===== src/rtl/matrix_mult_pkg.sv =====
// Shared definitions for the matrix multiply scheduler and its MAC datapath.
// Holds the default geometry, the address-width helper, and the FSM state type.
package matrix_mult_pkg;

  localparam int MAX_SIZE_DEF = 10;
  localparam int DATA_W_DEF   = 32;

  // Width needed to address every element of a MAX_SIZE x MAX_SIZE matrix.
  function automatic int addr_w(input int max_size);
    int w;
    w = $clog2(max_size * max_size);
    return (w < 1) ? 1 : w;
  endfunction

  // Width of a loop counter that walks 0..max_size-1 and may step one past.
  function automatic int cnt_w(input int max_size);
    int w;
    w = $clog2(max_size + 1);
    return (w < 1) ? 1 : w;
  endfunction

  typedef enum logic [2:0] {
    IDLE,
    RUN,
    DRAIN,
    FIN,
    ERR
  } state_t;

endpackage


===== src/rtl/mac_unit.sv =====
// Registered multiply-accumulate stage.
// Ports:
//   clk, rst_n  - clock and asynchronous active-low reset
//   clear       - drops the current operand so nothing is accumulated or flagged
//   a, b        - operands; product truncated to DATA_W, unsigned
//   first       - restart the running sum with this product
//   valid       - operands are meaningful this cycle
//   acc         - running sum (modulo 2^DATA_W)
//   acc_valid   - acc was updated on the last edge
module mac_unit
  import matrix_mult_pkg::*;
#(
  parameter int DATA_W = DATA_W_DEF
) (
  input  logic              clk,
  input  logic              rst_n,
  input  logic              clear,
  input  logic [DATA_W-1:0] a,
  input  logic [DATA_W-1:0] b,
  input  logic              first,
  input  logic              valid,
  output logic [DATA_W-1:0] acc,
  output logic              acc_valid
);

  logic [DATA_W-1:0] base;
  logic              take;

  assign base = first ? '0 : acc;
  assign take = valid && !clear;

  // Accumulate only on valid operands so idle cycles leave the sum intact.
  always_ff @(posedge clk or negedge rst_n) begin
    if (!rst_n) begin
      acc       <= '0;
      acc_valid <= 1'b0;
    end else begin
      acc_valid <= take;
      if (take) begin
        acc <= base + a * b;
      end
    end
  end

endmodule


===== src/rtl/matrix_mult_scheduler.sv =====
// Sequential C = A x B controller: one MAC per cycle over an i/j/k loop nest,
// reading A and B from synchronous-read memories and writing each C element.
// Ports:
//   clk, rst_n               - clock and asynchronous active-low reset
//   start, matrix_size       - job request and its dimension N
//   abort                    - cancel a running job
//   busy, done, err          - job status
//   a_rd_* / b_rd_*          - operand memory read ports (data 1 cycle after en)
//   c_wr_*                   - result memory write port
module matrix_mult_scheduler
  import matrix_mult_pkg::*;
#(
  parameter int MAX_SIZE = MAX_SIZE_DEF,
  parameter int DATA_W   = DATA_W_DEF,
  parameter int ADDR_W   = addr_w(MAX_SIZE)
) (
  input  logic              clk,
  input  logic              rst_n,
  input  logic              start,
  input  logic [31:0]       matrix_size,
  input  logic              abort,
  output logic              busy,
  output logic              done,
  output logic              err,
  output logic              a_rd_en,
  output logic [ADDR_W-1:0] a_rd_addr,
  input  logic [DATA_W-1:0] a_rd_data,
  output logic              b_rd_en,
  output logic [ADDR_W-1:0] b_rd_addr,
  input  logic [DATA_W-1:0] b_rd_data,
  output logic              c_wr_en,
  output logic [ADDR_W-1:0] c_wr_addr,
  output logic [DATA_W-1:0] c_wr_data
);

  localparam int                CNT_W      = cnt_w(MAX_SIZE);
  localparam logic [ADDR_W-1:0] ROW_STRIDE = ADDR_W'(MAX_SIZE);

  state_t            state, state_nxt;
  logic [CNT_W-1:0]  n_m1, i_cnt, j_cnt, k_cnt;
  logic              drain_cnt;
  logic              n_valid, issue, kill, last_issue;
  logic [ADDR_W-1:0] c_issue_addr;
  logic              s1_valid, s1_first, s1_last, s2_last;
  logic [ADDR_W-1:0] s1_addr, s2_addr;
  logic [DATA_W-1:0] acc;
  logic              acc_valid;

  // The full 32-bit size is compared so stray upper bits mark the job invalid.
  assign n_valid    = (matrix_size != 32'd0) && (matrix_size <= 32'(MAX_SIZE));
  assign issue      = (state == RUN);
  assign kill       = abort && ((state == RUN) || (state == DRAIN));
  assign last_issue = issue && (i_cnt == n_m1) && (j_cnt == n_m1) && (k_cnt == n_m1);

  // State register.
  always_ff @(posedge clk or negedge rst_n) begin
    if (!rst_n) begin
      state <= IDLE;
    end else begin
      state <= state_nxt;
    end
  end

  // Next-state logic; DRAIN holds two cycles so the last product reaches C.
  always_comb begin
    state_nxt = state;
    case (state)
      IDLE:    if (start) state_nxt = n_valid ? RUN : ERR;
      RUN:     if (kill) state_nxt = IDLE;
               else if (last_issue) state_nxt = DRAIN;
      DRAIN:   if (kill) state_nxt = IDLE;
               else if (drain_cnt) state_nxt = FIN;
      FIN:     state_nxt = IDLE;
      ERR:     state_nxt = IDLE;
      default: state_nxt = IDLE;
    endcase
  end

  // Latched size and the k-innermost loop counters.
  always_ff @(posedge clk or negedge rst_n) begin
    if (!rst_n) begin
      n_m1      <= '0;
      i_cnt     <= '0;
      j_cnt     <= '0;
      k_cnt     <= '0;
      drain_cnt <= 1'b0;
    end else begin
      if ((state == IDLE) && start && n_valid) begin
        n_m1  <= CNT_W'(matrix_size - 32'd1);
        i_cnt <= '0;
        j_cnt <= '0;
        k_cnt <= '0;
      end else if (issue) begin
        if (k_cnt == n_m1) begin
          k_cnt <= '0;
          if (j_cnt == n_m1) begin
            j_cnt <= '0;
            i_cnt <= i_cnt + 1'b1;
          end else begin
            j_cnt <= j_cnt + 1'b1;
          end
        end else begin
          k_cnt <= k_cnt + 1'b1;
        end
      end
      drain_cnt <= (state == DRAIN) ? ~drain_cnt : 1'b0;
    end
  end

  assign a_rd_en      = issue;
  assign b_rd_en      = issue;
  assign a_rd_addr    = issue ? ADDR_W'(i_cnt) * ROW_STRIDE + ADDR_W'(k_cnt) : '0;
  assign b_rd_addr    = issue ? ADDR_W'(k_cnt) * ROW_STRIDE + ADDR_W'(j_cnt) : '0;
  assign c_issue_addr = ADDR_W'(i_cnt) * ROW_STRIDE + ADDR_W'(j_cnt);

  // Tags travel alongside the read so they line up with the returning data
  // (stage 1) and with the finished sum (stage 2). Abort drops the in-flight read.
  always_ff @(posedge clk or negedge rst_n) begin
    if (!rst_n) begin
      s1_valid <= 1'b0;
      s1_first <= 1'b0;
      s1_last  <= 1'b0;
      s1_addr  <= '0;
      s2_last  <= 1'b0;
      s2_addr  <= '0;
    end else begin
      s1_valid <= issue && !kill;
      s1_first <= (k_cnt == '0);
      s1_last  <= (k_cnt == n_m1);
      s1_addr  <= c_issue_addr;
      s2_last  <= s1_last;
      s2_addr  <= s1_addr;
    end
  end

  // Clearing on abort keeps a product already in stage 1 from becoming a write.
  mac_unit #(.DATA_W(DATA_W)) u_mac (
    .clk       (clk),
    .rst_n     (rst_n),
    .clear     (kill),
    .a         (a_rd_data),
    .b         (b_rd_data),
    .first     (s1_first),
    .valid     (s1_valid),
    .acc       (acc),
    .acc_valid (acc_valid)
  );

  assign c_wr_en   = acc_valid && s2_last;
  assign c_wr_addr = c_wr_en ? s2_addr : '0;
  assign c_wr_data = c_wr_en ? acc : '0;

  assign busy = (state == RUN) || (state == DRAIN);
  assign done = (state == FIN) || (state == ERR);
  assign err  = (state == ERR);

endmodule


===== config.mk =====
export PLATFORM = ihp-sg13g2
export DESIGN_NAME = matrix_mult_scheduler
export DESIGN_NICKNAME = d
export VERILOG_FILES = /design/src/rtl/matrix_mult_pkg.sv /design/src/rtl/mac_unit.sv /design/src/rtl/matrix_mult_scheduler.sv
export SDC_FILE = /design/constraint.sdc
export NUM_CORES = 1
export LEC_CHECK = 0
export BUFFER_PORTS_ARGS = -buffer_cell sg13g2_buf_2
export CAP_MARGIN = 20
export CELL_PAD_IN_SITES_DETAIL_PLACEMENT = 2
export CELL_PAD_IN_SITES_GLOBAL_PLACEMENT = 2
export CORE_ASPECT_RATIO = 0.6
export CORE_MARGIN = 25
export CORE_UTILIZATION = 35
export DETAILED_ROUTE_END_ITERATION = 8
export PLACE_DENSITY_LB_ADDON = 0.1
export RECOVER_POWER = 100
export SETUP_SLACK_MARGIN = 0.05
export SLEW_MARGIN = 5
export SYNTH_ARGS = -nofsm -noshare
export SYNTH_HDL_FRONTEND = slang
export SYNTH_SLANG_ARGS = --single-unit

===== constraint.sdc =====
create_clock -name clk -period 3.9 [get_ports clk]
set_clock_uncertainty 0.05 [all_clocks]
set_input_delay 0 -clock clk [delete_from_list [all_inputs] [get_ports clk]]
set_output_delay 0 -clock clk [all_outputs]
set_load 0.02 [all_outputs]

==> summary.md, run 1 <==
| Metric | Value |
|---|---|
| DRC | `0` |
| Synth cell types | `35` |
| CTS tree | `built` |
| CP peak stage delay | `210 ps` |
| Die Ht | `334.7 um` |
| Initial antenna violation count | `0` |
| Worst path bufs/invs | `10` |
| Hold slack | `139.8 ps` |
| Crit path max-delay cell type | `dfrbpq_2` |
| Sink Count | `71` |
| Worst slew margin | `80.62%` |
| Diodes inserted | `0` |
| Fmax | `200.4 MHz` |
| Most used cell, CP | `xnor2_1` |
| Slew Viols, Final | `0` |
| Worst skew pair latency | `230 ps` |
| Crit end category | `flip-flop` |
| Net Count, Synth | `4464` |
| Final instance area | `60470 um2` |
| Metal2 Wirelength | `83230 um` |
| Post-route clock period utilization | `127.9%` |
| Reg area | `3480 um2` |
| Peak fanout along the critical path | `8` |
| Failing checks | `fanout limit, setup timing` |
| Least-Margin Pin Slew | `486.0 ps` |
| Setup CP Type | `flip-flop to flip-flop` |
| Req. time, crit path | `3950 ps` |
| Post-route ant nets | `0` |
| CTS buffer count | `17` |
| Port bufs | `158` |
| Gr ovfl total | `0` |
| Outcome | `finished with violations` |
| WL Metal4 | `2101 um` |
| Gr usage total | `12.11%` |
| Tapcell Cnt | `0` |
| Drt wl/cell | `29.04 um` |
| Fillcell total | `9933` |
| Worst hold path class | `flip-flop to flip-flop` |
| Placed Area | `58540 um2` |
| Die width | `524.4 um` |
| Post-Syn Area | `47270 um2` |
| Final net count | `5982` |
| Largest net degree at the start of global routing | `17` |
| Register area share after synthesis | `7.359%` |
| Final Critical Period | `4990 ps` |
| Drt initial violations | `1389` |
| Via density | `5.603` |
| Ys flop type | `dfrbpq_1` |
| Number of global-route vias before repair | `36590` |
| Die area | `175500 um2` |
| Number of setup violations in the final report | `16` |
| Clock buffer depth | `2` |
| Max-fanout violation count | `1` |
| Syn avg cell area | `10.83 um2` |
| Routability cong. | `0.5371` |
| Row count | `74` |
| First-pass GRT wire length | `254800 um` |
| Mapped Cells | `4364` |
| Fraction of layout cells with a size suffix above 1 | `7.532%` |
| Multi-input gate area | `39810 um2` |
| DR pass1 iterations | `4` |
| Root Driver | `buf_16` |
| Hold Vio Cnt, Final | `0` |
| IO Pins | `159` |
| Final setup margin | `-1090 ps` |
| Via count | `33030` |
| Worst Path Arrival | `5040 ps` |
| CTS clk-pin slew, worst paths | `30 ps` |
| Ys Warns | `1` |
| Metal3 wire length | `85820 um` |
| Setup_tns | `-10750 ps` |
| Top delay family on crit path | `compound AO/OA/AOI/OAI gates` |
| Core ar. | `132500 um2` |
| RSZ-0062 raised after global routing | `true` |
| Synth-to-Final Area Change | `27.93%` |
| Number of max-cap violations | `0` |
| CP startpoint kind | `flip-flop` |
| FF+latch count, synth | `71` |
| Post-Route WL | `171200 um` |
| Initial core utilization | `35.67%` |
| Hpwl dp | `145800 um` |
| # H-tree levels | `4` |
==> sequential cells by signal, indices dropped and copies added, names as in the netlist <==
register / cells
u_mac.acc: 32
s1_addr: 7
s2_addr: 7
i_cnt: 4
j_cnt: 4
k_cnt: 4
n_m1: 4
state: 3
drain_cnt: 1
s1_first: 1
s1_last: 1
s1_valid: 1
s2_last: 1
u_mac.acc_valid: 1
==> routing by layer <==
| layer | vias up | global-route usage (%) | share of wire (%) |
|---|---|---|---|
| Metal5 | - | 0 | 0.018 |
| Metal4 | 6 | 0 | 1.2 |
| Metal3 | 371 | 22.75 | 50 |
| Metal2 | 15310 | 25.87 | 49 |
| Metal1 | 17350 | - | - |
==> synthesized netlist by cell type (54+ instances only) <==
master | instances | share of area, %
dfrbpq_1 | 71 | 7.4
and2_1 | 179 | 3.4
nand2b_1 | 117 | 2.2
o21ai_1 | 439 | 8.4
nor2_1 | 284 | 4.4
xor2_1 | 242 | 7.4
or2_1 | 117 | 2.2
a21oi_1 | 225 | 4.3
a22oi_1 | 86 | 2.0
nand2_1 | 825 | 13
a21o_1 | 85 | 2.3
xnor2_1 | 774 | 24
nor2b_1 | 61 | 1.2
nand3_1 | 78 | 1.5
buf_4 | 54 | 1.7
buf_2 | 84 | 1.6
nand4_1 | 77 | 1.8
inv_1 | 83 | 0.96
buf_1 | 237 | 3.6
==> placed cells by master (no fill, tap or decap), types with 77 or more instances in the layout <==
master       n
buf_1     1508
nand2_1    822
xnor2_1    774
o21ai_1    439
nor2_1     280
buf_2      272
xor2_1     242
a21oi_1    217
and2_1     177
or2_1      117
nand2b_1   112
inv_1       92
a22oi_1     86
a21o_1      82
nand3_1     78
nand4_1     77
==> layout make-up <==
cell class              instances  area share [%]
flip-flops and latches         71           5.755
repair buffers               1892           26.23
multi-input cells            3817           65.84
inverters                      83          0.7471
clock inverters                 9         0.08102
clock buffers                  23           1.347
==> metrics by stage <==
step                utilization (%)  cells  setup WS [ps]
CTS                           45.31   5856         -747.9
finish                        45.63   5895          -1090
global route                  45.63   5895          -1389
global placement              44.18   5766         -691.2
detailed placement            44.18   5766         -930.3
floorplan                         -   4364         -127.3
==> logic make-up (layout without fill, tap and decap cells) <==
logic type | Yosys count | count (layout) | share of synthesized area [%]
AO/OA/AOI/OAI | 872 | 872 | 18.14
XOR/XNOR | 1016 | 1016 | 31.20
buffers and inverters | 476 | 2007 | 8.811
flip-flops | 71 | 71 | 7.359
multiplexers | 26 | 26 | 0.9981
AND/OR/NAND/NOR | 1903 | 1903 | 33.49
==> worst register-to-register path, delay by kind of cell, from the launching register on <==
kind,cells,stage delay [ps]
compound gates,15,2010
buf+inv,10,1110
xor+xnor,6,810
simple gates,4,430
flops,1,210
mux,1,200
==> repair_timing <==
action,CTS,global route
pin swaps,65,90
hold buffers,8,0
setup buffers,54,52
hold endpoints to repair,8,0
gates resized for setup,18,46
endpoints found under the setup margin,15,18
==> path summary, 6_finish.rpt <==
path,start,to,slack (ps),cells past startpoint
setup reg to reg,s1_first,u_mac.acc[30],-1090,36
hold / removal,s1_addr[1],s2_addr[1],140,0
setup / recovery,s1_first,u_mac.acc[30],-1090,36
max in group asynchronous,rst_n,u_mac.acc[20],2510,5
hold reg to reg,s1_addr[1],s2_addr[1],140,0
min in group asynchronous,rst_n,i_cnt[2],310,2
Power of run 1 is left out: the tool's default activity adds up to more than one toggle a clock period on the data nets, which glitch-free logic cannot reach.
==> run 2: changes to the inputs <==
==> constraint.sdc (replaced) <==
create_clock -name clk -period 4.3 [get_ports clk]
set_clock_uncertainty 0.05 [all_clocks]
set_input_delay 0 -clock clk [delete_from_list [all_inputs] [get_ports clk]]
set_output_delay 0 -clock clk [all_outputs]
set_load 0.02 [all_outputs]
==> summary.md, run 2 (same netlist as run 1, synthesis figures left out) <==
| Metric | Value |
|---|---|
| Number of max-cap violations | `0 (unchanged)` |
| Metal3 wire length | `86930 um (+1.3%)` |
| Req. time, crit path | `4360 ps (+410 ps)` |
| Post-route clock period utilization | `121.0% (-7.0 points)` |
| Fillcell total | `9869 (-0.64%)` |
| Via count | `33510 (+1.4%)` |
| Final cell utilization of the core | `44.52% (-1.1 points)` |
| Row count | `74 (unchanged)` |
| CP peak stage delay | `250 ps (+40 ps)` |
| Die Ht | `334.7 um (unchanged)` |
| # H-tree levels | `4 (unchanged)` |
| Setup CP Type | `flip-flop to flip-flop` |
| Post-Route WL | `178300 um (+4.2%)` |
| Synth-to-Final Area Change | `24.81%` |
| Number of global-route vias before repair | `36840 (+0.69%)` |
| IO Pins | `159 (unchanged)` |
| Hold Vio Cnt, Final | `0 (unchanged)` |
| Fmax | `192.3 MHz (-4.1%)` |
| Least-Margin Pin Slew | `640.7 ps (+154.7 ps)` |
| Initial core utilization | `35.67% (unchanged)` |
| Non-filler cells, final | `5709 (-3.2%)` |
| Crit end category | `flip-flop` |
| Reg area | `3480 um2 (unchanged)` |
| Diodes inserted | `0 (unchanged)` |
| Outcome | `finished with violations` |
| Largest register by flop count | `u_mac.acc` |
| Final Critical Period | `5201 ps (+211.7 ps)` |
| Via density | `5.870 (+4.8%)` |
| Initial antenna violation count | `0 (unchanged)` |
| Most common cell after layout, fill and taps aside | `buf_1` |
| Failing checks | `fanout limit, setup timing` |
| CTS clk-pin slew, worst paths | `30 ps (about the same)` |
| Port bufs | `158 (unchanged)` |
| Largest net degree at the start of global routing | `17 (unchanged)` |
| Post-route ant nets | `0 (unchanged)` |
| Worst skew pair latency | `240 ps (about the same)` |
| Max-fanout violation count | `1 (unchanged)` |
| Routability cong. | `0.5285 (-1.6%)` |
| Die area | `175500 um2 (unchanged)` |
| WL Metal4 | `7228 um (+240%)` |
| Drt wl/cell | `31.24 um (+7.6%)` |
| Root Driver | `buf_16` |
| Number of setup violations in the final report | `14 (-2)` |
| DRC | `0 (unchanged)` |
| Metal2 Wirelength | `84120 um (+1.1%)` |
| Gr usage total | `12.87% (+0.76 points)` |
| CP startpoint kind | `flip-flop` |
| CTS buffer count | `17 (unchanged)` |
| Most frequent cells in the layout | `buf_1, nand2_1, xnor2_1, o21ai_1, buf_2` |
| Slew Viols, Final | `0 (unchanged)` |
| Fraction of layout cells with a size suffix above 1 | `7.882% (+0.35 points)` |
| Placed cells | `5529 (-4.1%)` |
| Setup_tns | `-7692 ps (+3059 ps)` |
| Drt initial violations | `1810 (+30%)` |
| CTS tree | `built` |
| Die width | `524.4 um (unchanged)` |
| Clock buffer depth | `2 (unchanged)` |
| Worst Path Arrival | `5260 ps (+220 ps)` |
| Tapcell Cnt | `0 (unchanged)` |
| Crit path max-delay cell type | `xnor2_1` |
| Final setup margin | `-901.3 ps (+188.3 ps)` |
| Worst slew margin | `74.45% (-6.2 points)` |
| Max reg flops | `32 (unchanged)` |
| Max Used Layer | `Metal5` |
| Gr ovfl total | `0 (unchanged)` |
| Reg-to-reg setup timing slack | `-900 ps (+190 ps)` |
| Multi-input gate area | `39810 um2 (about the same)` |
| Final net count | `5802 (-3.0%)` |
| First-pass GRT wire length | `266400 um (+4.6%)` |
| Biggest regs | `u_mac.acc: 32 flops, s1_addr: 7 flops, s2_addr: 7 flops` |
| DR pass1 iterations | `5 (+1)` |
| Hpwl dp | `140500 um (-3.7%)` |
| Worst hold path class | `flip-flop to flip-flop` |
| RSZ-0062 raised after global routing | `true` |
| Sink Count | `71 (unchanged)` |
| Core ar. | `132500 um2 (unchanged)` |
| Peak fanout along the critical path | `4 (-4)` |
## run 2: changes by cell type in the layout (fill, tap and decap cells not counted), moves of 4 or more
cell,change
buf_4,-13
buf_2,+20
buf_16,-4
buf_1,-194
buf_8,+5
## run 2: critical path, delay by kind of cell, from the launching register on
| family | cells | cell delay (ps) |
|---|---|---|
| xor gates and xnor gates | 6 | 1040 |
| AOI/OAI and AO/OA | 18 | 2170 |
| buffers and inverters | 11 | 1300 |
| DFF | 1 | 230 |
| and+or+nand+nor | 3 | 300 |
## run 2: worst paths after layout
kind	startpoint	end	cells after the start
hold / removal	s1_addr[0]	s2_addr[0]	0
min in group asynchronous	rst_n	s1_addr[6]	2
hold reg to reg	s1_addr[0]	s2_addr[0]	0
setup / recovery	s1_first	u_mac.acc[31]	38
max in group asynchronous	rst_n	u_mac.acc[15]	5
setup reg to reg	s1_first	u_mac.acc[31]	38
## run 2: layer usage
metal,vias to the layer above,track usage [%]
Metal3,721,22.98
Metal4,22,1.162
Metal2,15810,27.80
Metal1,16960,-
Metal5,-,0
## run 2: per-stage QoR
step	setup slack, ps	hold WS, ps	instance area [um2]
global placement	-359.6	110.7	56690
floorplan	66.21	47.01	47270
finish	-901.3	142.2	58990
CTS	-278.8	74.47	59020
detailed placement	-576.8	124.7	56690
global route	-1072	137.5	58990
## run 2: layout make-up
type	instances	share of cell area, %
multi-input combinational	3817	67.49
clock inverter	9	0.08304
clock buffer	17	1.307
timing repair buffer	1712	24.46
inverter	83	0.7658
sequential	71	5.899
## run 2: repair_timing
action / CTS / global route
pin swaps: 84 / 57
setup buffers: 170 / 59
setup endpoints to repair: 11 / 21
gates resized for setup: 24 / 51
hold buffers: 8 / 0
endpoints found under the hold margin: 12 / 0
Power of run 2 is left out for the same reason.
==> run 3: changes to the inputs <==
--- a/config.mk
+++ b/config.mk
@@ -9,7 +9,6 @@
 export CAP_MARGIN = 20
 export CELL_PAD_IN_SITES_DETAIL_PLACEMENT = 2
 export CELL_PAD_IN_SITES_GLOBAL_PLACEMENT = 2
-export CORE_ASPECT_RATIO = 0.6
 export CORE_MARGIN = 25
 export CORE_UTILIZATION = 35
 export DETAILED_ROUTE_END_ITERATION = 8
==> summary.md, run 3 (same netlist as run 1, synthesis figures left out) <==
| Metric | Value |
|---|---|
| Fmax | `209.2 MHz (+8.8%)` |
| Root Driver | `buf_16` |
| Routability cong. | `0.5061 (-4.2%)` |
| CP startpoint kind | `flip-flop` |
| Largest register by flop count | `u_mac.acc` |
| Worst skew pair latency | `260 ps (+20 ps)` |
| Diodes inserted | `0 (unchanged)` |
| Gr ovfl total | `0 (unchanged)` |
| CTS clk-pin slew, worst paths | `40 ps (about the same)` |
| Synth-to-Final Area Change | `21.08%` |
| Port bufs | `158 (unchanged)` |
| Final cell utilization of the core | `43.00% (-1.5 points)` |
| Most frequent cells in the layout | `buf_1, nand2_1, xnor2_1, o21ai_1, nor2_1` |
| Multi-input gate area | `39800 um2 (about the same)` |
| Crit path max-delay cell type | `a221oi_1` |
| Number of max-cap violations | `0 (unchanged)` |
| Hold Vio Cnt, Final | `0 (unchanged)` |
| Gr usage total | `10.96% (-1.9 points)` |
| Worst Path Arrival | `4860 ps (-400 ps)` |
| DR pass1 iterations | `7 (+2)` |
| Outcome | `finished with violations` |
| Peak fanout along the critical path | `5 (+1)` |
| CTS buffer count | `17 (unchanged)` |
| DRC | `0 (unchanged)` |
| CP peak stage delay | `250 ps (about the same)` |
| Largest net degree at the start of global routing | `17 (unchanged)` |
| Via count | `31690 (-5.4%)` |
| Worst slew margin | `64.27% (-10 points)` |
| Die width | `417.5 um (-20%)` |
| # H-tree levels | `4 (unchanged)` |
| Via density | `5.715 (-2.6%)` |
| RSZ-0062 raised after global routing | `true` |
| Die Ht | `417.5 um (+25%)` |
| Hpwl dp | `124300 um (-12%)` |
| Post-route ant nets | `0 (unchanged)` |
| Fraction of layout cells with a size suffix above 1 | `6.275% (-1.6 points)` |
| First-pass GRT wire length | `229800 um (-14%)` |
| Failing checks | `fanout limit, setup timing` |
| Most used cell, CP | `o21ai_1` |
| Initial core utilization | `35.52% (-0.15 points)` |
| Biggest regs | `u_mac.acc: 32 flops, s1_addr: 7 flops, s2_addr: 7 flops` |
| Final Critical Period | `4781 ps (-420.2 ps)` |
| Most common cell after layout, fill and taps aside | `buf_1` |
| Fillcell total | `10030 (+1.6%)` |
| Post-route clock period utilization | `111.2% (-9.8 points)` |
| Req. time, crit path | `4380 ps (+20 ps)` |
| Max-fanout violation count | `1 (unchanged)` |
| Setup CP Type | `flip-flop to flip-flop` |
| IO Pins | `159 (unchanged)` |
| Initial antenna violation count | `2 (+2)` |
| Final net count | `5639 (-2.8%)` |
| Drt wl/cell | `27.09 um (-13%)` |
| Number of setup violations in the final report | `11 (-3)` |
| Die area | `174300 um2 (-0.69%)` |
| Clock buffer depth | `2 (unchanged)` |
| Worst hold path class | `flip-flop to flip-flop` |
| Final setup margin | `-481.1 ps (+420.2 ps)` |
| Post-Route WL | `150300 um (-16%)` |
| Sink Count | `71 (unchanged)` |
| Row count | `96 (+30%)` |
| Number of global-route vias before repair | `33790 (-8.3%)` |
| Crit end category | `flip-flop` |
| Max reg flops | `32 (unchanged)` |
| Drt initial violations | `1573 (-13%)` |
| Reg area | `3480 um2 (unchanged)` |
| Core ar. | `133100 um2 (+0.42%)` |
| Tapcell Cnt | `0 (unchanged)` |
| Least-Margin Pin Slew | `896.0 ps (+255.3 ps)` |
| CTS tree | `built` |
| Slew Viols, Final | `0 (unchanged)` |
-- run 3: cell types whose count changed in the layout (fill, tap and decap cells not counted), moves of 4 or more --
cell   delta
buf_1    -63
buf_8    -28
buf_4     -4
buf_2    -69
-- run 3: final cells by class --
| cell class | count | area share [%] |
|---|---|---|
| Clock inverter | 9 | 0.08560 |
| Inverter | 83 | 0.7894 |
| Clock buffer | 17 | 1.347 |
| Timing Repair Buffer | 1549 | 22.14 |
| Sequential cell | 71 | 6.081 |
| Multi-Input combinational cell | 3817 | 69.55 |
-- run 3: final timing paths --
check                               from            end  slack, ps  cells past startpoint
worst max-delay path            s1_first  u_mac.acc[30]       -480                     35
worst min-delay path             s1_last        s2_last        140                      0
worst max register to register  s1_first  u_mac.acc[30]       -480                     35
worst min register to register   s1_last        s2_last        140                      0
max in group asynchronous          rst_n   u_mac.acc[1]       2630                      6
min in group asynchronous          rst_n  u_mac.acc[24]        440                      2
-- run 3: timing repair --
action | in CTS | in global routing
endpoints found under the hold margin | 14 | 0
hold buffers | 8 | 0
endpoints found under the setup margin | 10 | 16
setup buffers | 90 | 62
pin swaps | 40 | 92
resized for setup | 9 | 46
-- run 3: routing by layer --
metal / vias up / track usage [%] / wire, um
Metal1: 16640 / - / -
Metal2: 14570 / 30.11 / 90610
Metal3: 485 / 15.01 / 55700
Metal4: 0 / 0.2603 / 3946
Metal5: - / 0 / 0
-- run 3: per-stage QoR --
step / cells / hold WS (ps) / instance area, um2 / setup WS [ps] / TNS [ps]
6_report: 5546 / 139.5 / 57230 / -481.1 / -2035
5_1_grt: 5546 / 89.07 / 57230 / -790.5 / -5945
4_1_cts: 5522 / 68.73 / 56900 / -174.7 / -1018
3_5_place_dp: 5401 / 111.1 / 55270 / -544.6 / -2437
3_3_place_gp: 5401 / 104.3 / 55270 / -283.3 / -542.6
2_1_floorplan: 4364 / 47.01 / 47270 / 66.21 / 0
-- run 3: worst max-delay path, delay by kind of cell, from the launching register on --
kind | cells | cell delay, ps
xor gates and xnor gates | 4 | 500
DFF | 1 | 220
and+or+nand+nor | 4 | 500
AOI/OAI and AO/OA | 17 | 2240
buffers and inverters | 10 | 1140
Power of run 3 is left out for the same reason.
